### src/rtl/player_motion_controller_pkg.sv
// Shared definitions for the player motion controller, the collision detector
// and the tile renderer: map size, coordinate widths and FSM state encoding.
package player_motion_controller_pkg;

  localparam int unsigned TILEMAP_LENGTH = 2000;
  localparam int unsigned X_W            = 11;
  localparam int unsigned Y_W            = 4;
  localparam int unsigned JUMP_W         = 2;

  typedef enum logic [2:0] {
    StIdle,
    StRequest,
    StWaitBusy,
    StWaitDone,
    StMoveX,
    StMoveY,
    StCommit
  } motion_state_e;

endpackage

### src/rtl/player_motion_controller_if.sv
// Handshake and position bus between the motion controller and the
// collision detector. The controller is the master: it owns the position and
// the start pulse, the detector answers with done and the blocked flags.
interface player_motion_controller_if;
  import player_motion_controller_pkg::*;

  logic             dbc_enable;
  logic             dbc_done;
  logic             coll_left;
  logic             coll_right;
  logic             coll_up;
  logic             coll_down;
  logic [X_W-1:0]   x_location;
  logic [Y_W-1:0]   y_location;

  modport master (
    output dbc_enable,
    output x_location,
    output y_location,
    input  dbc_done,
    input  coll_left,
    input  coll_right,
    input  coll_up,
    input  coll_down
  );

  modport slave (
    input  dbc_enable,
    input  x_location,
    input  y_location,
    output dbc_done,
    output coll_left,
    output coll_right,
    output coll_up,
    output coll_down
  );

endinterface

### src/rtl/player_motion_controller_jump_counter.sv
// Remaining-ascent counter for a jump. Clear wins over everything; a load
// combined with a decrement lands on JUMP_HEIGHT-1 so the first ascent step
// can happen in the same update that starts the jump.
module player_motion_controller_jump_counter
  import player_motion_controller_pkg::*;
#(
  parameter int unsigned JUMP_HEIGHT = 3
) (
  input  logic              clock,
  input  logic              resetn,
  input  logic              load,
  input  logic              dec,
  input  logic              clear,
  output logic [JUMP_W-1:0] jump_left
);

  localparam logic [JUMP_W-1:0] LoadVal = JUMP_W'(JUMP_HEIGHT);

  // Counter state with synchronous active-low reset.
  always_ff @(posedge clock) begin
    if (!resetn) begin
      jump_left <= '0;
    end else if (clear) begin
      jump_left <= '0;
    end else if (load) begin
      jump_left <= dec ? LoadVal - JUMP_W'(1) : LoadVal;
    end else if (dec) begin
      jump_left <= jump_left - JUMP_W'(1);
    end
  end

endmodule

### src/rtl/player_motion_controller.sv
// Per-frame player motion: latch controls on frame_tick, run one collision
// detector pass, then apply the horizontal move followed by the vertical
// (jump / gravity) move using the flags from that single pass.
module player_motion_controller #(
  parameter int unsigned TILEMAP_LENGTH = player_motion_controller_pkg::TILEMAP_LENGTH,
  parameter int unsigned START_X        = 1,
  parameter int unsigned START_Y        = 1,
  parameter int unsigned JUMP_HEIGHT    = 3
) (
  input  logic                              clock,
  input  logic                              resetn,
  input  logic                              frame_tick,
  input  logic                              btn_left,
  input  logic                              btn_right,
  input  logic                              btn_jump,
  player_motion_controller_if.master        dbc,
  output logic                              update_done,
  output logic                              overrun
);
  import player_motion_controller_pkg::*;

  localparam logic [X_W-1:0]    XMax     = X_W'(TILEMAP_LENGTH - 1);
  localparam logic [JUMP_W-1:0] JumpLoad = JUMP_W'(JUMP_HEIGHT);

  motion_state_e     state;
  logic              left_lat;
  logic              right_lat;
  logic              jump_lat;
  logic              coll_left_lat;
  logic              coll_right_lat;
  logic              coll_up_lat;
  logic              coll_down_lat;
  logic [X_W-1:0]    x_pos;
  logic [Y_W-1:0]    y_pos;
  logic              dbc_enable_r;

  logic [JUMP_W-1:0] jump_left;
  logic [JUMP_W-1:0] jump_eff;
  logic              grounded;
  logic              start_jump;
  logic              rising;
  logic              can_rise;
  logic              move_left;
  logic              move_right;
  logic              jl_load;
  logic              jl_dec;
  logic              jl_clear;

  assign dbc.dbc_enable = dbc_enable_r;
  assign dbc.x_location = x_pos;
  assign dbc.y_location = y_pos;

  // Same-cycle drop indication, so this one is decoded rather than registered.
  assign overrun = resetn && frame_tick && (state != StIdle);

  // Move decisions from the latched buttons and the latched detector flags.
  always_comb begin
    move_left  = left_lat && !right_lat && !coll_left_lat && (x_pos != '0);
    move_right = right_lat && !left_lat && !coll_right_lat && (x_pos < XMax);
    grounded   = coll_down_lat || (y_pos == '0);
    start_jump = grounded && jump_lat && (jump_left == '0);
    // A jump starting this update ascends immediately.
    jump_eff   = start_jump ? JumpLoad : jump_left;
    rising     = (jump_eff != '0);
    can_rise   = rising && !coll_up_lat && (y_pos != '1);
    jl_load    = (state == StMoveY) && start_jump;
    jl_dec     = (state == StMoveY) && can_rise;
    jl_clear   = (state == StMoveY) && rising && !can_rise;
  end

  player_motion_controller_jump_counter #(
    .JUMP_HEIGHT (JUMP_HEIGHT)
  ) u_jump_counter (
    .clock     (clock),
    .resetn    (resetn),
    .load      (jl_load),
    .dec       (jl_dec),
    .clear     (jl_clear),
    .jump_left (jump_left)
  );

  // Sequencing FSM with registered position and pulse outputs.
  always_ff @(posedge clock) begin
    if (!resetn) begin
      state          <= StIdle;
      x_pos          <= X_W'(START_X);
      y_pos          <= Y_W'(START_Y);
      left_lat       <= 1'b0;
      right_lat      <= 1'b0;
      jump_lat       <= 1'b0;
      coll_left_lat  <= 1'b0;
      coll_right_lat <= 1'b0;
      coll_up_lat    <= 1'b0;
      coll_down_lat  <= 1'b0;
      dbc_enable_r   <= 1'b0;
      update_done    <= 1'b0;
    end else begin
      dbc_enable_r <= 1'b0;
      update_done  <= 1'b0;
      unique case (state)
        StIdle: begin
          if (frame_tick) begin
            left_lat     <= btn_left;
            right_lat    <= btn_right;
            jump_lat     <= btn_jump;
            dbc_enable_r <= 1'b1;
            state        <= StRequest;
          end
        end
        StRequest: begin
          state <= StWaitBusy;
        end
        // A detector run left over from before reset still shows done=0
        // here, so waiting for busy then done keeps the handshake aligned.
        StWaitBusy: begin
          if (!dbc.dbc_done) state <= StWaitDone;
        end
        StWaitDone: begin
          if (dbc.dbc_done) begin
            coll_left_lat  <= dbc.coll_left;
            coll_right_lat <= dbc.coll_right;
            coll_up_lat    <= dbc.coll_up;
            coll_down_lat  <= dbc.coll_down;
            state          <= StMoveX;
          end
        end
        StMoveX: begin
          if (move_left) begin
            x_pos <= x_pos - X_W'(1);
          end else if (move_right) begin
            x_pos <= x_pos + X_W'(1);
          end
          state <= StMoveY;
        end
        StMoveY: begin
          if (can_rise) begin
            y_pos <= y_pos + Y_W'(1);
          end else if (!rising && !grounded) begin
            y_pos <= y_pos - Y_W'(1);
          end
          update_done <= 1'b1;
          state       <= StCommit;
        end
        StCommit: begin
          state <= StIdle;
        end
        default: begin
          state <= StIdle;
        end
      endcase
    end
  end

endmodule

### src/flat_wrapper.sv
// flat-port wrapper written by rule: the top's interface ports become plain ports
module player_motion_controller_flat import player_motion_controller_pkg::*;
#(
  parameter int unsigned TILEMAP_LENGTH = player_motion_controller_pkg::TILEMAP_LENGTH,
  parameter int unsigned START_X        = 1,
  parameter int unsigned START_Y        = 1,
  parameter int unsigned JUMP_HEIGHT    = 3
)
  (clock, resetn, frame_tick, btn_left, btn_right, btn_jump, update_done, overrun, dbc_dbc_enable, dbc_x_location, dbc_y_location, dbc_dbc_done, dbc_coll_left, dbc_coll_right, dbc_coll_up, dbc_coll_down);
  player_motion_controller_if dbc_i ();
  input  logic clock;
  input  logic resetn;
  input  logic frame_tick;
  input  logic btn_left;
  input  logic btn_right;
  input  logic btn_jump;
  output logic update_done;
  output logic overrun;
  output wire logic [$bits(dbc_i.dbc_enable)-1:0] dbc_dbc_enable;
  output wire logic [$bits(dbc_i.x_location)-1:0] dbc_x_location;
  output wire logic [$bits(dbc_i.y_location)-1:0] dbc_y_location;
  input wire logic [$bits(dbc_i.dbc_done)-1:0] dbc_dbc_done;
  input wire logic [$bits(dbc_i.coll_left)-1:0] dbc_coll_left;
  input wire logic [$bits(dbc_i.coll_right)-1:0] dbc_coll_right;
  input wire logic [$bits(dbc_i.coll_up)-1:0] dbc_coll_up;
  input wire logic [$bits(dbc_i.coll_down)-1:0] dbc_coll_down;
  assign dbc_dbc_enable = dbc_i.dbc_enable;
  assign dbc_x_location = dbc_i.x_location;
  assign dbc_y_location = dbc_i.y_location;
  assign dbc_i.dbc_done = dbc_dbc_done;
  assign dbc_i.coll_left = dbc_coll_left;
  assign dbc_i.coll_right = dbc_coll_right;
  assign dbc_i.coll_up = dbc_coll_up;
  assign dbc_i.coll_down = dbc_coll_down;
  player_motion_controller #(.TILEMAP_LENGTH(TILEMAP_LENGTH), .START_X(START_X), .START_Y(START_Y), .JUMP_HEIGHT(JUMP_HEIGHT)) u_core (.clock(clock), .resetn(resetn), .frame_tick(frame_tick), .btn_left(btn_left), .btn_right(btn_right), .btn_jump(btn_jump), .dbc(dbc_i), .update_done(update_done), .overrun(overrun));
endmodule
### config.mk
export PLATFORM = ihp-sg13g2
export DESIGN_NAME = player_motion_controller_flat
export DESIGN_NICKNAME = d
export VERILOG_FILES = /design/src/rtl/player_motion_controller_pkg.sv /design/src/rtl/player_motion_controller_if.sv /design/src/rtl/player_motion_controller_jump_counter.sv /design/src/rtl/player_motion_controller.sv /design/src/flat_wrapper.sv
export SDC_FILE = /design/constraint.sdc
export NUM_CORES = 1
export LEC_CHECK = 0
export CAP_MARGIN = 5
export CORE_MARGIN = 35
export CORE_UTILIZATION = 40
export DETAILED_ROUTE_END_ITERATION = 12
export DONT_BUFFER_PORTS = 1
export PLACE_DENSITY = 0.59
export SLEW_MARGIN = 20
export SYNTH_ARGS = -nofsm -noshare
export SYNTH_HDL_FRONTEND = slang
export SYNTH_HIERARCHICAL = 1
export SYNTH_SLANG_ARGS = --single-unit
### constraint.sdc
create_clock -name clock -period 1.3 [get_ports clock]
set_input_delay 0.195 -clock clock [delete_from_list [all_inputs] [get_ports clock]]
set_output_delay 0.195 -clock clock [all_outputs]
set_load 0.05 [all_outputs]
# Word level (Yosys, flattened, before mapping)
# Index checks and enable logic that the tools add are counted.
# op_classes
n_addsub	5
mul	0
n_div	0
magnitude_cmp	1
eq_ne	9
shifts	0
n_mux	14
n_bitwise	1
n_reduce_logical	42
# op_table
cell	count
$mux W11	2
$pmux W3 S6	1
$logic_and A1 B1 Y1	17
$add A11 B1 Y11 const B	1
$lt A11 B11 Y1 const B	1
$reduce_bool A11 Y1	1
$sub A11 B1 Y11 const B	1
$reduce_and A2 Y1	5
$mux W3	3
$logic_not A1 Y1	8
$mux W4	2
$reduce_bool A2 Y1	4
$eq A3 B2 Y1 const B	2
$eq A3 B3 Y1 const B	2
$mux W2	3
$ne A2 B2 Y1 const B	3
$add A4 B1 Y4 const B	1
$logic_not A4 Y1	1
$ne A4 B4 Y1 const B	1
$sub A4 B1 Y4 const B	1
$eq A3 B1 Y1 const B	1
$logic_not A3 Y1	1
$mux W1	3
$reduce_and A3 Y1	1
6 further kinds	6
# word_totals
reg_bits	29
latchBits	0
ramBits	0
romBits	0
input_bits	11
out_inout_bits	18
elab_cells	85
memories	0

# Logic depth before layout (Yosys ltp)
# Gate-level depths: netlist of run 1.
# logic_depth
word_depth	11
ltp_mapped	8
depth_no_buf	7

# Hierarchy
# The synthesis of run 1 kept the hierarchy.
# by_module_without_submodules
module	instances	cells_each	area_each_um2	seq_area_each_um2
player_motion_controller	1	220	3224.0	1322.7
player_motion_controller_jump_counter	1	11	185.1	98.0

# Least setup slack after synthesis of run 1
# No wires, ideal clock.
# synth_path
path_kind	register to register
from	register u_core.y_pos[0], in the netlist u_core/dbc.y_location[0]
to	register u_core.u_jump_counter.jump_left[1]
setup_time_ns	0.123
arrival_time_ns	1.459
required_ns	1.177
setup_slack_ns	-0.282
path_stages_with_launch	8
n_path_buf	1
period_less_slack_ns	1.582
cell_sequence	dfrbpq_1 buf_16 or4_1 a221oi_1 and4_2 nor2b_2 xnor2_1 a21oi_1
# synth_via
word_cells_on_any_way	17
cone_classes	eq/ne: 1; mux: 2; reduce/logical: 14
# synth_lines
element	line	source
start, declared	player_motion_controller.sv:34	logic [Y_W-1:0] y_pos;
start signal, assigned	player_motion_controller.sv:87	y_pos <= Y_W'(START_Y);
start signal, assigned	player_motion_controller.sv:137	y_pos <= y_pos + Y_W'(1);
start signal, assigned	player_motion_controller.sv:139	y_pos <= y_pos - Y_W'(1);
$logic_not A4 Y1	player_motion_controller.sv:60	grounded = coll_down_lat || (y_pos == '0);
$logic_or A1 B1 Y1	player_motion_controller.sv:60	
$logic_and A1 B1 Y1 (2 in series)	player_motion_controller.sv:61	start_jump = grounded && jump_lat && (jump_left == '0);
$mux W2	player_motion_controller.sv:63	jump_eff = start_jump ? JumpLoad : jump_left;
$reduce_bool A2 Y1	player_motion_controller.sv:64	rising = (jump_eff != '0);
$logic_and A1 B1 Y1	player_motion_controller.sv:65	can_rise = rising && !coll_up_lat && (y_pos != '1);
$logic_and A1 B1 Y1 (*)	player_motion_controller.sv:65	
$logic_and A1 B1 Y1 (*)	player_motion_controller.sv:67	jl_dec = (state == StMoveY) && can_rise;
named net u_core.jl_dec	player_motion_controller.sv:46	logic jl_dec;
$reduce_bool A2 Y1 (no source line) (*)	-	
end signal, assigned	player_motion_controller_jump_counter.sv:26	jump_left <= dec ? LoadVal - JUMP_W'(1) : LoadVal;
end signal, assigned	player_motion_controller_jump_counter.sv:28	jump_left <= jump_left - JUMP_W'(1);
end, declared	player_motion_controller_jump_counter.sv:14	output logic [JUMP_W-1:0] jump_left
# Mark *: on every way through the listed nets, which the timed path passes. The rest lies on a longest branch.
# A chain may end at the register's enable or synchronous reset.

# Worst setup path after layout of run 1
# layout_path
from	register u_core.x_pos[0], in the netlist u_core/dbc.x_location[0]
to	register u_core.x_pos[7], in the netlist u_core/dbc.x_location[7]
# layout_via
elab_chain_cells	4
word_cells_on_any_way	10
cone_classes	add/sub: 2; order compare: 1; mux: 2; reduce/logical: 5
# layout_lines
element	line	source
start, declared	player_motion_controller.sv:33	logic [X_W-1:0] x_pos;
start signal, assigned	player_motion_controller.sv:86	x_pos <= X_W'(START_X);
start signal, assigned	player_motion_controller.sv:129	x_pos <= x_pos - X_W'(1);
start signal, assigned	player_motion_controller.sv:131	x_pos <= x_pos + X_W'(1);
$lt A11 B11 Y1 / $reduce_bool A11 Y1 (equally long branches)	player_motion_controller.sv:59, player_motion_controller.sv:58	
$logic_and A1 B1 Y1 (on tied branches)	player_motion_controller.sv:59, player_motion_controller.sv:58	
$reduce_bool A2 Y1 (no source line)	-	
$reduce_and A2 Y1 (no source line)	-	
# Parallel ways exist; a longest one is shown, timed or not. The select of a mux whose other input is x is not followed.

==> results of run 1 <==
[how the worst max path moves through the flow]
stage,to,slack (ns),cells past startpoint
finish,u_core/dbc.x_location[7]$_SDFFE_PN0P_,0.04,7
global placement,u_core/dbc.x_location[1]$_SDFFE_PN0P_,0.05,6
detailed placement,u_core/dbc.x_location[1]$_SDFFE_PN0P_,0.04,6
floorplan,u_core/u_jump_counter/jump_left[1]$_SDFFE_PP0P_,-0.14,7
CTS,u_core/dbc.x_location[1]$_SDFFE_PN0P_,0.03,6
global route,u_core/dbc.x_location[7]$_SDFFE_PN0P_,-0.02,7
[layout make-up]
class / count / area (um2)
clock inverters: 3 / 16.33
flip-flops and latches: 29 / 1437
multi-input cells: 178 / 1836
repair buffers: 53 / 402.8
clock buffers: 13 / 159.7
inverters: 9 / 48.99
tie cells: 29 / 210.5
fillers: 493 / 3901
[power groups by stage]
stage	Sequential, mW	Clock (mW)	Combinational, mW
floorplan	1.24	0	0.0639
global placement	1.24	0	0.0836
detailed placement	1.24	0	0.0836
CTS	1.23	0.547	0.0840
global route	1.23	0.596	0.0988
finish	1.23	0.531	0.0883
[through the flow]
step                area (um2)  utilization  cells
floorplan                 3661            -    258
global placement          3843       0.4796    292
detailed placement        3843       0.4796    292
CTS                       4019       0.5016    308
global route              4111       0.5131    314
finish                    4111       0.5131    314
[kinds of logic after synthesis]
kind of cell / synth area share
flops: 0.4167
other cells: 0.004258
simple gates: 0.3316
buf+inv: 0.05588
mux: 0.02768
xor+xnor: 0.02981
compound gates: 0.1341
[cell usage after synthesis (2+ instances only)]
master / number
nand4_1: 5
or2_1: 2
a22oi_1: 6
tiehi: 2
or4_1: 2
nor2b_1: 5
and3_1: 3
nor3_1: 14
dfrbpq_1: 29
and4_1: 3
mux2_1: 2
or3_1: 5
a221oi_1: 3
nor2_1: 18
xor2_1: 2
a21oi_1: 18
inv_1: 9
nand3_1: 10
nand3b_1: 2
xnor2_1: 5
buf_1: 7
o21ai_1: 19
nor4_1: 8
buf_2: 5
nand2b_1: 11
nand2_1: 24
and2_1: 3
[what timing repair did]
action,4_1_cts,5_1_grt
setup buffers,0,6
resized for setup,0,8
setup endpoints to repair,0,13
[worst max-delay path, cell delays in order, from the launching register on]
cell and delay [ns]:
dfrbpq_1 0.22, or3_1 0.20, nor3_1 0.14, nand3_1 0.13, buf_4 0.11, mux2_1 0.13
or3_1 0.15, a21oi_1 0.06
[per-layer routing]
metal	share of wire	up-vias
Metal5	0	-
Metal4	0.021	0
Metal3	0.48	43
Metal2	0.50	836
Metal1	-	982
[flip-flops by register name, indices dropped and copies added (netlist names), 2 cells and up]
name,cells
u_core/dbc.y_location,4
u_core/state,3
u_core/dbc.x_location,11
u_core/u_jump_counter/jump_left,2
[placed cells by master, fill, tap and decap left out, drive strengths merged, types with 6 or more instances in the layout]
cell type,count
buf,66
tiehi,29
dfrbpq,29
nand2,24
o21ai,19
nor2,19
a21oi,18
nor3,14
inv,12
nand2b,11
nand3,10
nor4,9
a22oi,6
or3,6
nor2b,6
==> metrics.md, run 1 <==
| Metric | Value |
|---|---|
| Vias in the first global route | 1805 |
| Max-Cap Viols | 0 |
| Switching part of the total | 0.1667 |
| WHS Endpoint | u_core/dbc.x_location[0]$_SDFFE_PN1P_ |
| Final WL | 7334 um |
| H-tree depth | 3 |
| Area Overhead vs Synth | 20.60% |
| Num rows | 23 |
| Tap cells | 0 |
| ANT nets after route | 0 |
| Final setup skew | 0.01039 ns |
| Rel. slew slack | 0.8457 |
| GR Util All Layers | 0.03839 |
| Sw Pwr | 0.3083 mW |
| Metal2 wire length | 3645 um |
| Synth Flop Type | dfrbpq_1 |
| CTS max path bufs | 2 |
| Fmax | 793.9 MHz |
| Metal4 Usage GRT | 0.0001682 |
| Yosys reg bits | 29 |
| Height of the die | 162.3 um |
| Mapped cell area | 3409 um2 |
| Sequential power share | 0.665 |
| Max-fanout violation count | 0 |
| Dpl hpwl | 5720 um |
| Reg2Reg Depth | 7 |
| Total power | 1.850 mW |
| CTS tree | done |
| Final hold viol count | 0 |
| Internal cell power | 1.541 mW |
| Clk pin slew, worst setup/hold paths | 0.04 ns |
| First-pass GRT wire length | 11170 um |
| Crit path DAT | 1.37 ns |
| Distinct cells, synth | 36 |
| Ratio of final minimum period to clock period | 0.9690 |
| Main area contributors after synthesis | dfrbpq_1, nand2_1, o21ai_1, a21oi_1, nor2_1 |
| Hold slack final | 0.03752 ns |
| Hold Crit Start | resetn |
| Routed vias | 1861 |
| Total CTS buffers | 9 |
| Startpoint Class | register |
| Clock sink count | 29 |
| Maximum VDD drop | 3.119 mV |
| Layout cell share with drive strength beyond 1 | 0.1210 |
| Metal2 Usage GRT | 0.08947 |
| Area leader, netlist | dfrbpq_1 |
| DRC | 0 |
| Vias per inst | 5.927 |
| Hold buffer count at cts | 0 |
| Cells after Synth | 231 |
| DR WL Metal3 | 3535 um |
| Die X | 162.3 um |
| Core ar. | 8012 um2 |
| Status | completed |
| Setup TNS | 0 ns |
| Root Driver | buf_4 |
| Reg2reg end | u_core/dbc.x_location[7]$_SDFFE_PN0P_ |
| Pwr Density | 449.9 nW/um2 |
| Critical path fanouts, max | 6 |
| First-pass DRT Iterations | 4 |
| Die area | 26350 um2 |
| Total gr overflow | 0 |
| Starting Density | 0.4255 |
| Wire length per cell | 23.36 um |
| Mean post-synth cell area | 14.76 um2 |
| R2R Path Start | u_core/dbc.x_location[0]$_SDFFE_PN1P_ |
| # IOs | 29 |
| Worst min-delay path class | in2reg |
| Net count of the finished layout | 320 |
| R2R setup slack | 0.04 ns |
| Largest net degree at the start of global routing | 12 |
| Worst setup EP type | register |
| Pins over their slew limit | 0 |
| Metal3 Usage GRT | 0.06619 |
| RePlAce Congestion | 0.4991 |
| Logic pwr share | 0.048 |
| RSZ-0062 raised after global routing | true |
| Clock Power Share | 0.287 |
| Top Usage Layer GRT | Metal2 |
| Tmin final | 1.260 ns |
| First element of the critical path | u_core/dbc.x_location[0]$_SDFFE_PN1P_ |
| Number of DRC markers in iteration 0 | 76 |
| Detailed-routed wire length on Metal4 | 153 um |
| Antenna violations before repair | 0 |
| Place WS | 0.04274 ns |
| Pleak | 254.6 nW |
| Seq/Total Area, Yosys | 0.4167 |
| Required time worst endpoint | 1.41 ns |
| Hold path depth | 1 |
| Final setup fails | 0 |
| Synth Warn # | 5 |
| Skew-Pair Late Insertion Delay | 0.23 ns |
| I/O Buffers | 0 |
| Tightest Pin Transition | 0.3869 ns |
| Worst setup path class | reg2reg |
| Final WS setup | 0.04036 ns |
| Share of the synthesized area in the top cell type | 0.4167 |
| Antenna diodes | 0 |
No activity file was read; power rests on OpenSTA's default activity.
==> inputs of run 2 (changes only) <==
Settings changed: CORE_ASPECT_RATIO set to 0.75.
==> metrics.md, run 2 (synthesis results as in run 1) <==
| Metric | Value |
|---|---|
| Status | finished, violations left |
| Failing checks | negative setup slack |
| Setup TNS | -0.04214 ns |
| Required time worst endpoint | 1.40 ns |
| Worst min-delay path class | in2reg |
| Final WL | 7539 um |
| DRC | 0 |
| RSZ-0062 raised after global routing | true |
| Vias in the first global route | 2021 |
| Skew-Pair Late Insertion Delay | 0.22 ns |
| Root Driver | buf_4 |
| CTS max path bufs | 2 |
| Final setup fails | 3 |
| Worst path max stage delay | 0.26 ns |
| Number of flip-flops in the largest register | 11 |
| Clk pin slew, worst setup/hold paths | 0.04 ns |
| Antenna violations before repair | 0 |
| Layout cell share with drive strength beyond 1 | 0.1335 |
| Fin util | 0.5205 |
| Ratio of final minimum period to clock period | 1.019 |
| Most frequent cells in the layout | buf_1, tiehi, nand2_1, dfrbpq_1, o21ai_1 |
| Num rows | 20 |
| Tmin final | 1.325 ns |
| Final hold viol count | 0 |
| First element of the critical path | u_core/dbc.y_location[3]$_SDFFE_PN0P_ |
| Finished Layout Cells | 322 |
| Die X | 176.6 um |
| Total CTS buffers | 9 |
| CTS tree | done |
| R2R Path Start | u_core/dbc.y_location[3]$_SDFFE_PN0P_ |
| CP cell instances | or4_1 > a221oi_1 > and4_2 > nor2_2 > o21ai_1 > and3_1 |
| Final WS setup | -0.02525 ns |
| Top Usage Layer GRT | Metal2 |
| Largest net degree at the start of global routing | 12 |
| RePlAce Congestion | 0.4979 |
| Pleak | 252.9 nW |
| Commonest non-fill, non-tap cell in the layout | buf_1 |
| Number of DRC markers in iteration 0 | 113 |
| Dpl hpwl | 5883 um |
| Hold slack final | 0.04068 ns |
| Metal3 Usage GRT | 0.07483 |
| Final setup skew | 0.007347 ns |
| Crit path DAT | 1.43 ns |
| I/O Buffers | 0 |
| First-pass DRT Iterations | 4 |
| Area Overhead vs Synth | 22.99% |
| Startpoint Class | register |
| Die area | 26480 um2 |
| Antenna diodes | 0 |
| Total gr overflow | 0 |
| Clock sink count | 29 |
| Slowest stage cell, crit path | and4_2 |
| Vias per inst | 5.804 |
| Tightest Pin Transition | 0.3402 ns |
| Dpl cells | 297 |
| Maximum VDD drop | 5.124 mV |
| Core ar. | 8056 um2 |
| Critical path fanouts, max | 4 |
| Pins over their slew limit | 0 |
| First-pass GRT wire length | 11750 um |
| Worst setup EP type | register |
| H-tree depth | 3 |
| Metal4 Usage GRT | 0 |
| Worst setup path class | reg2reg |
| Wire length per cell | 23.41 um |
| ANT nets after route | 0 |
| # IOs | 29 |
| Routed vias | 1869 |
| Hold Crit Start | resetn |
| Max-Cap Viols | 0 |
| GR Util All Layers | 0.03946 |
| Tap cells | 0 |
| Pwr Density | 443.2 nW/um2 |
| Height of the die | 150.0 um |
| Rel. slew slack | 0.8643 |
| Starting Density | 0.4232 |
| Max-fanout violation count | 0 |
| Net count of the finished layout | 328 |
| Metal2 Usage GRT | 0.08366 |
| Fmax | 754.6 MHz |
[run 2: where the power goes]
group | switching (mW) | internal, mW | total, mW
Sequential | 0.0104 | 1.22 | 1.23
Clock | 0.242 | 0.294 | 0.536
Combinational | 0.0635 | 0.0293 | 0.0929
Total | 0.316 | 1.54 | 1.86
[run 2: path summary, 6_finish.rpt]
kind	slack (ns)	endpoint	cells after the start
setup / recovery	-0.03	u_core/dbc.y_location[2]$_SDFFE_PN0P_	6
hold / removal	0.04	u_core/dbc.x_location[0]$_SDFFE_PN1P_	1
setup reg to reg	-0.03	u_core/dbc.y_location[2]$_SDFFE_PN0P_	6
hold reg to reg	0.31	u_core/coll_right_lat$_SDFFE_PN0P_	2
[run 2: cell type report]
cell class                      count  area, um2
Tie cell                           29      210.5
Multi-Input combinational cell    178       1865
Sequential cell                    29       1437
Timing Repair Buffer               61      455.4
Inverter                            9      48.99
Clock inverter                      3      16.33
Clock buffer                       13      159.7
Fill cell                         499       3863
[run 2: stage by stage]
stage | setup slack, ns | power, mW | instance area, um2
3_5_place_dp | 0.005122 | 1.331 | 3879
2_1_floorplan | -0.1382 | 1.307 | 3661
3_3_place_gp | 0.03046 | 1.331 | 3879
5_1_grt | -0.09391 | 1.919 | 4193
6_report | -0.02525 | 1.859 | 4193
4_1_cts | 0.002111 | 1.868 | 4088
[run 2: timing repair]
item / in CTS / in global routing
pin swaps: 2 / 12
resized for setup: 1 / 13
setup buffers: 4 / 6
setup endpoints to repair: 2 / 16
hold buffers: 0 / 0
cloned: 0 / 0
[run 2: per-layer routing]
layer / share of wire / wire (um) / up-vias
Metal1: - / - / 995
Metal2: 0.46 / 3471 / 848
Metal3: 0.53 / 3966 / 26
Metal4: 0.013 / 101 / 0
Metal5: 0 / 0 / -
[run 2: worst max-delay path: cells and delay by family, from the launching register on]
family / cells / cell delay [ns]
AND/OR/NAND/NOR: 4 / 0.70
AO/OA/AOI/OAI: 2 / 0.32
flip-flops: 1 / 0.19
==> inputs of run 3 (changes only) <==
Settings changed: CORE_UTILIZATION 40 to 45, PLACE_DENSITY 0.59 to 0.62.
Clock period 1.3 ns to 1.4 ns, I/O delays scaled along.
==> metrics.md, run 3 (synthesis results as in run 1) <==
| Metric | Value |
|---|---|
| Status | completed |
| Critical path fanouts, max | 7 |
| Clk pin slew, worst setup/hold paths | 0.04 ns |
| I/O Buffers | 0 |
| Reg2Reg Depth | 7 |
| Root Driver | buf_4 |
| Antenna diodes | 0 |
| Crit path capture | u_core/dbc.x_location[7]$_SDFFE_PN0P_ |
| Starting Density | 0.4732 |
| Final setup fails | 0 |
| Fmax | 763.5 MHz |
| Sequential power share | 0.666 |
| Vias in the first global route | 1856 |
| Die area | 24790 um2 |
| Net count of the finished layout | 309 |
| FILL cells | 426 |
| Worst min-delay path class | in2reg |
| Worst setup path class | reg2reg |
| Antenna violations before repair | 0 |
| Max-fanout violation count | 0 |
| Final WS setup | 0.09021 ns |
| First element of the critical path | u_core/right_lat$_SDFFE_PN0P_ |
| Ratio of final minimum period to clock period | 0.9356 |
| Skew-Pair Late Insertion Delay | 0.22 ns |
| ANT nets after route | 0 |
| First-pass GRT wire length | 11080 um |
| Tightest Pin Transition | 0.3923 ns |
| Worst setup EP type | register |
| CTS tree | done |
| Finished Layout Cells | 303 |
| First-pass DRT Iterations | 4 |
| Clock Power Share | 0.289 |
| Total gr overflow | 0 |
| Place WS | 0.08253 ns |
| Tmin final | 1.310 ns |
| Final hold viol count | 0 |
| Pleak | 212.8 nW |
| Vias per inst | 5.779 |
| Die X | 170.5 um |
| Post-CTS Setup Bufs | 0 |
| Logic pwr share | 0.045 |
| Max-Cap Viols | 0 |
| Total power | 1.718 mW |
| Rel. slew slack | 0.8435 |
| Most frequent cells in the layout | buf_1, tiehi, nand2_1, dfrbpq_1, o21ai_1 |
| Internal cell power | 1.429 mW |
| Largest net degree at the start of global routing | 12 |
| Area Overhead vs Synth | 16.82% |
| Total CTS buffers | 9 |
| Final WL | 7190 um |
| Dpl cells | 287 |
| Commonest non-fill, non-tap cell in the layout | buf_1 |
| Pwr Density | 431.5 nW/um2 |
| DRC | 0 |
| Maximum VDD drop | 4.255 mV |
| Height of the die | 145.4 um |
| Routed vias | 1751 |
| Wire length per cell | 23.73 um |
| Area of the multi-input gates | 1802 um2 |
| Required time worst endpoint | 1.49 ns |
| Startpoint Class | register |
| Core ar. | 7205 um2 |
| CTS max path bufs | 2 |
| Clock sink count | 29 |
| GR Util All Layers | 0.03922 |
| Pins over their slew limit | 0 |
| Final setup skew | 0.008197 ns |
| Dpl hpwl | 5748 um |
| Layout cell share with drive strength beyond 1 | 0.09241 |
| H-tree depth | 3 |
| Reg2reg end | u_core/dbc.x_location[7]$_SDFFE_PN0P_ |
| # IOs | 29 |
| Number of flip-flops in the largest register | 11 |
| Sw Pwr | 0.2892 mW |
| Number of DRC markers in iteration 0 | 85 |
| Crit path DAT | 1.40 ns |
| RePlAce Congestion | 0.4958 |
| Num rows | 19 |
| R2R Path Start | u_core/right_lat$_SDFFE_PN0P_ |
| Switching part of the total | 0.1683 |
| R2R setup slack | 0.09 ns |
| Tap cells | 0 |
| Register Area | 1435 um2 |
==> run 3: changes by cell type in the layout (fill, tap and decap cells not counted), sizes merged <==
| cell | before | now |
|---|---|---|
| buf | 74 | 55 |
==> run 3: area by class of cell <==
cell class | count | area share
multi-input combinational | 178 | 0.4524
sequential | 29 | 0.3604
timing repair buffer | 42 | 0.07790
tie | 29 | 0.05285
clock buffer | 13 | 0.04009
inverter | 9 | 0.01230
clock inverter | 3 | 0.004100
==> run 3: power by group through the flow <==
stage | clock, mW | combinational, mW | sequential, mW
global route | 0.543 | 0.0879 | 1.14
CTS | 0.509 | 0.0763 | 1.14
global placement | 0 | 0.0752 | 1.16
finish | 0.496 | 0.0778 | 1.14
detailed placement | 0 | 0.0760 | 1.16
floorplan | 0 | 0.0593 | 1.15
==> run 3: how the worst min path moves through the flow <==
stage	from	end	slack [ns]	cells past startpoint
2_1_floorplan	u_core/coll_right_lat$_SDFFE_PN0P_	u_core/coll_right_lat$_SDFFE_PN0P_	0.28	2
3_3_place_gp	resetn	u_core/dbc.x_location[0]$_SDFFE_PN1P_	0.29	1
3_5_place_dp	resetn	u_core/dbc.y_location[0]$_SDFFE_PN1P_	0.29	1
4_1_cts	resetn	u_core/dbc.y_location[0]$_SDFFE_PN1P_	0.05	1
5_1_grt	resetn	u_core/dbc.y_location[0]$_SDFFE_PN1P_	0.05	1
6_report	resetn	u_core/dbc.y_location[0]$_SDFFE_PN1P_	0.05	1
==> run 3: worst max-delay path, cell delays in order (launching register included) <==
cell      delay, ns
dfrbpq_1       0.21
nand2b_1       0.10
buf_1          0.12
or2_1          0.17
nand4_1        0.20
mux2_1         0.17
or3_1          0.13
a21oi_1        0.07
==> run 3: routing by layer <==
| layer | global-route usage | wire (um) | vias to the layer above |
|---|---|---|---|
| Metal5 | 0 | 0 | - |
| Metal4 | 0 | 39 | 0 |
| Metal3 | 0.07302 | 3550 | 16 |
| Metal2 | 0.08466 | 3600 | 780 |
| Metal1 | - | - | 955 |
==> run 3: metrics by stage <==
| stage | TNS (ns) | utilization | instance area, um2 | hold slack (ns) |
|---|---|---|---|---|
| global placement | 0 | 0.5266 | 3794 | 0.2916 |
| global route | -0.00006350 | 0.5528 | 3983 | 0.04774 |
| finish | 0 | 0.5528 | 3983 | 0.04831 |
| detailed placement | 0 | 0.5266 | 3794 | 0.2912 |
| CTS | 0 | 0.5510 | 3970 | 0.04964 |
| floorplan | -0.07189 | - | 3640 | 0.2829 |
==> run 3: what timing repair did <==
item | 4_1_cts | 5_1_grt
resized for setup | 0 | 2
hold buffers | 0 | 0
endpoints found under the setup margin | 0 | 2
endpoints found under the hold margin | 0 | 0
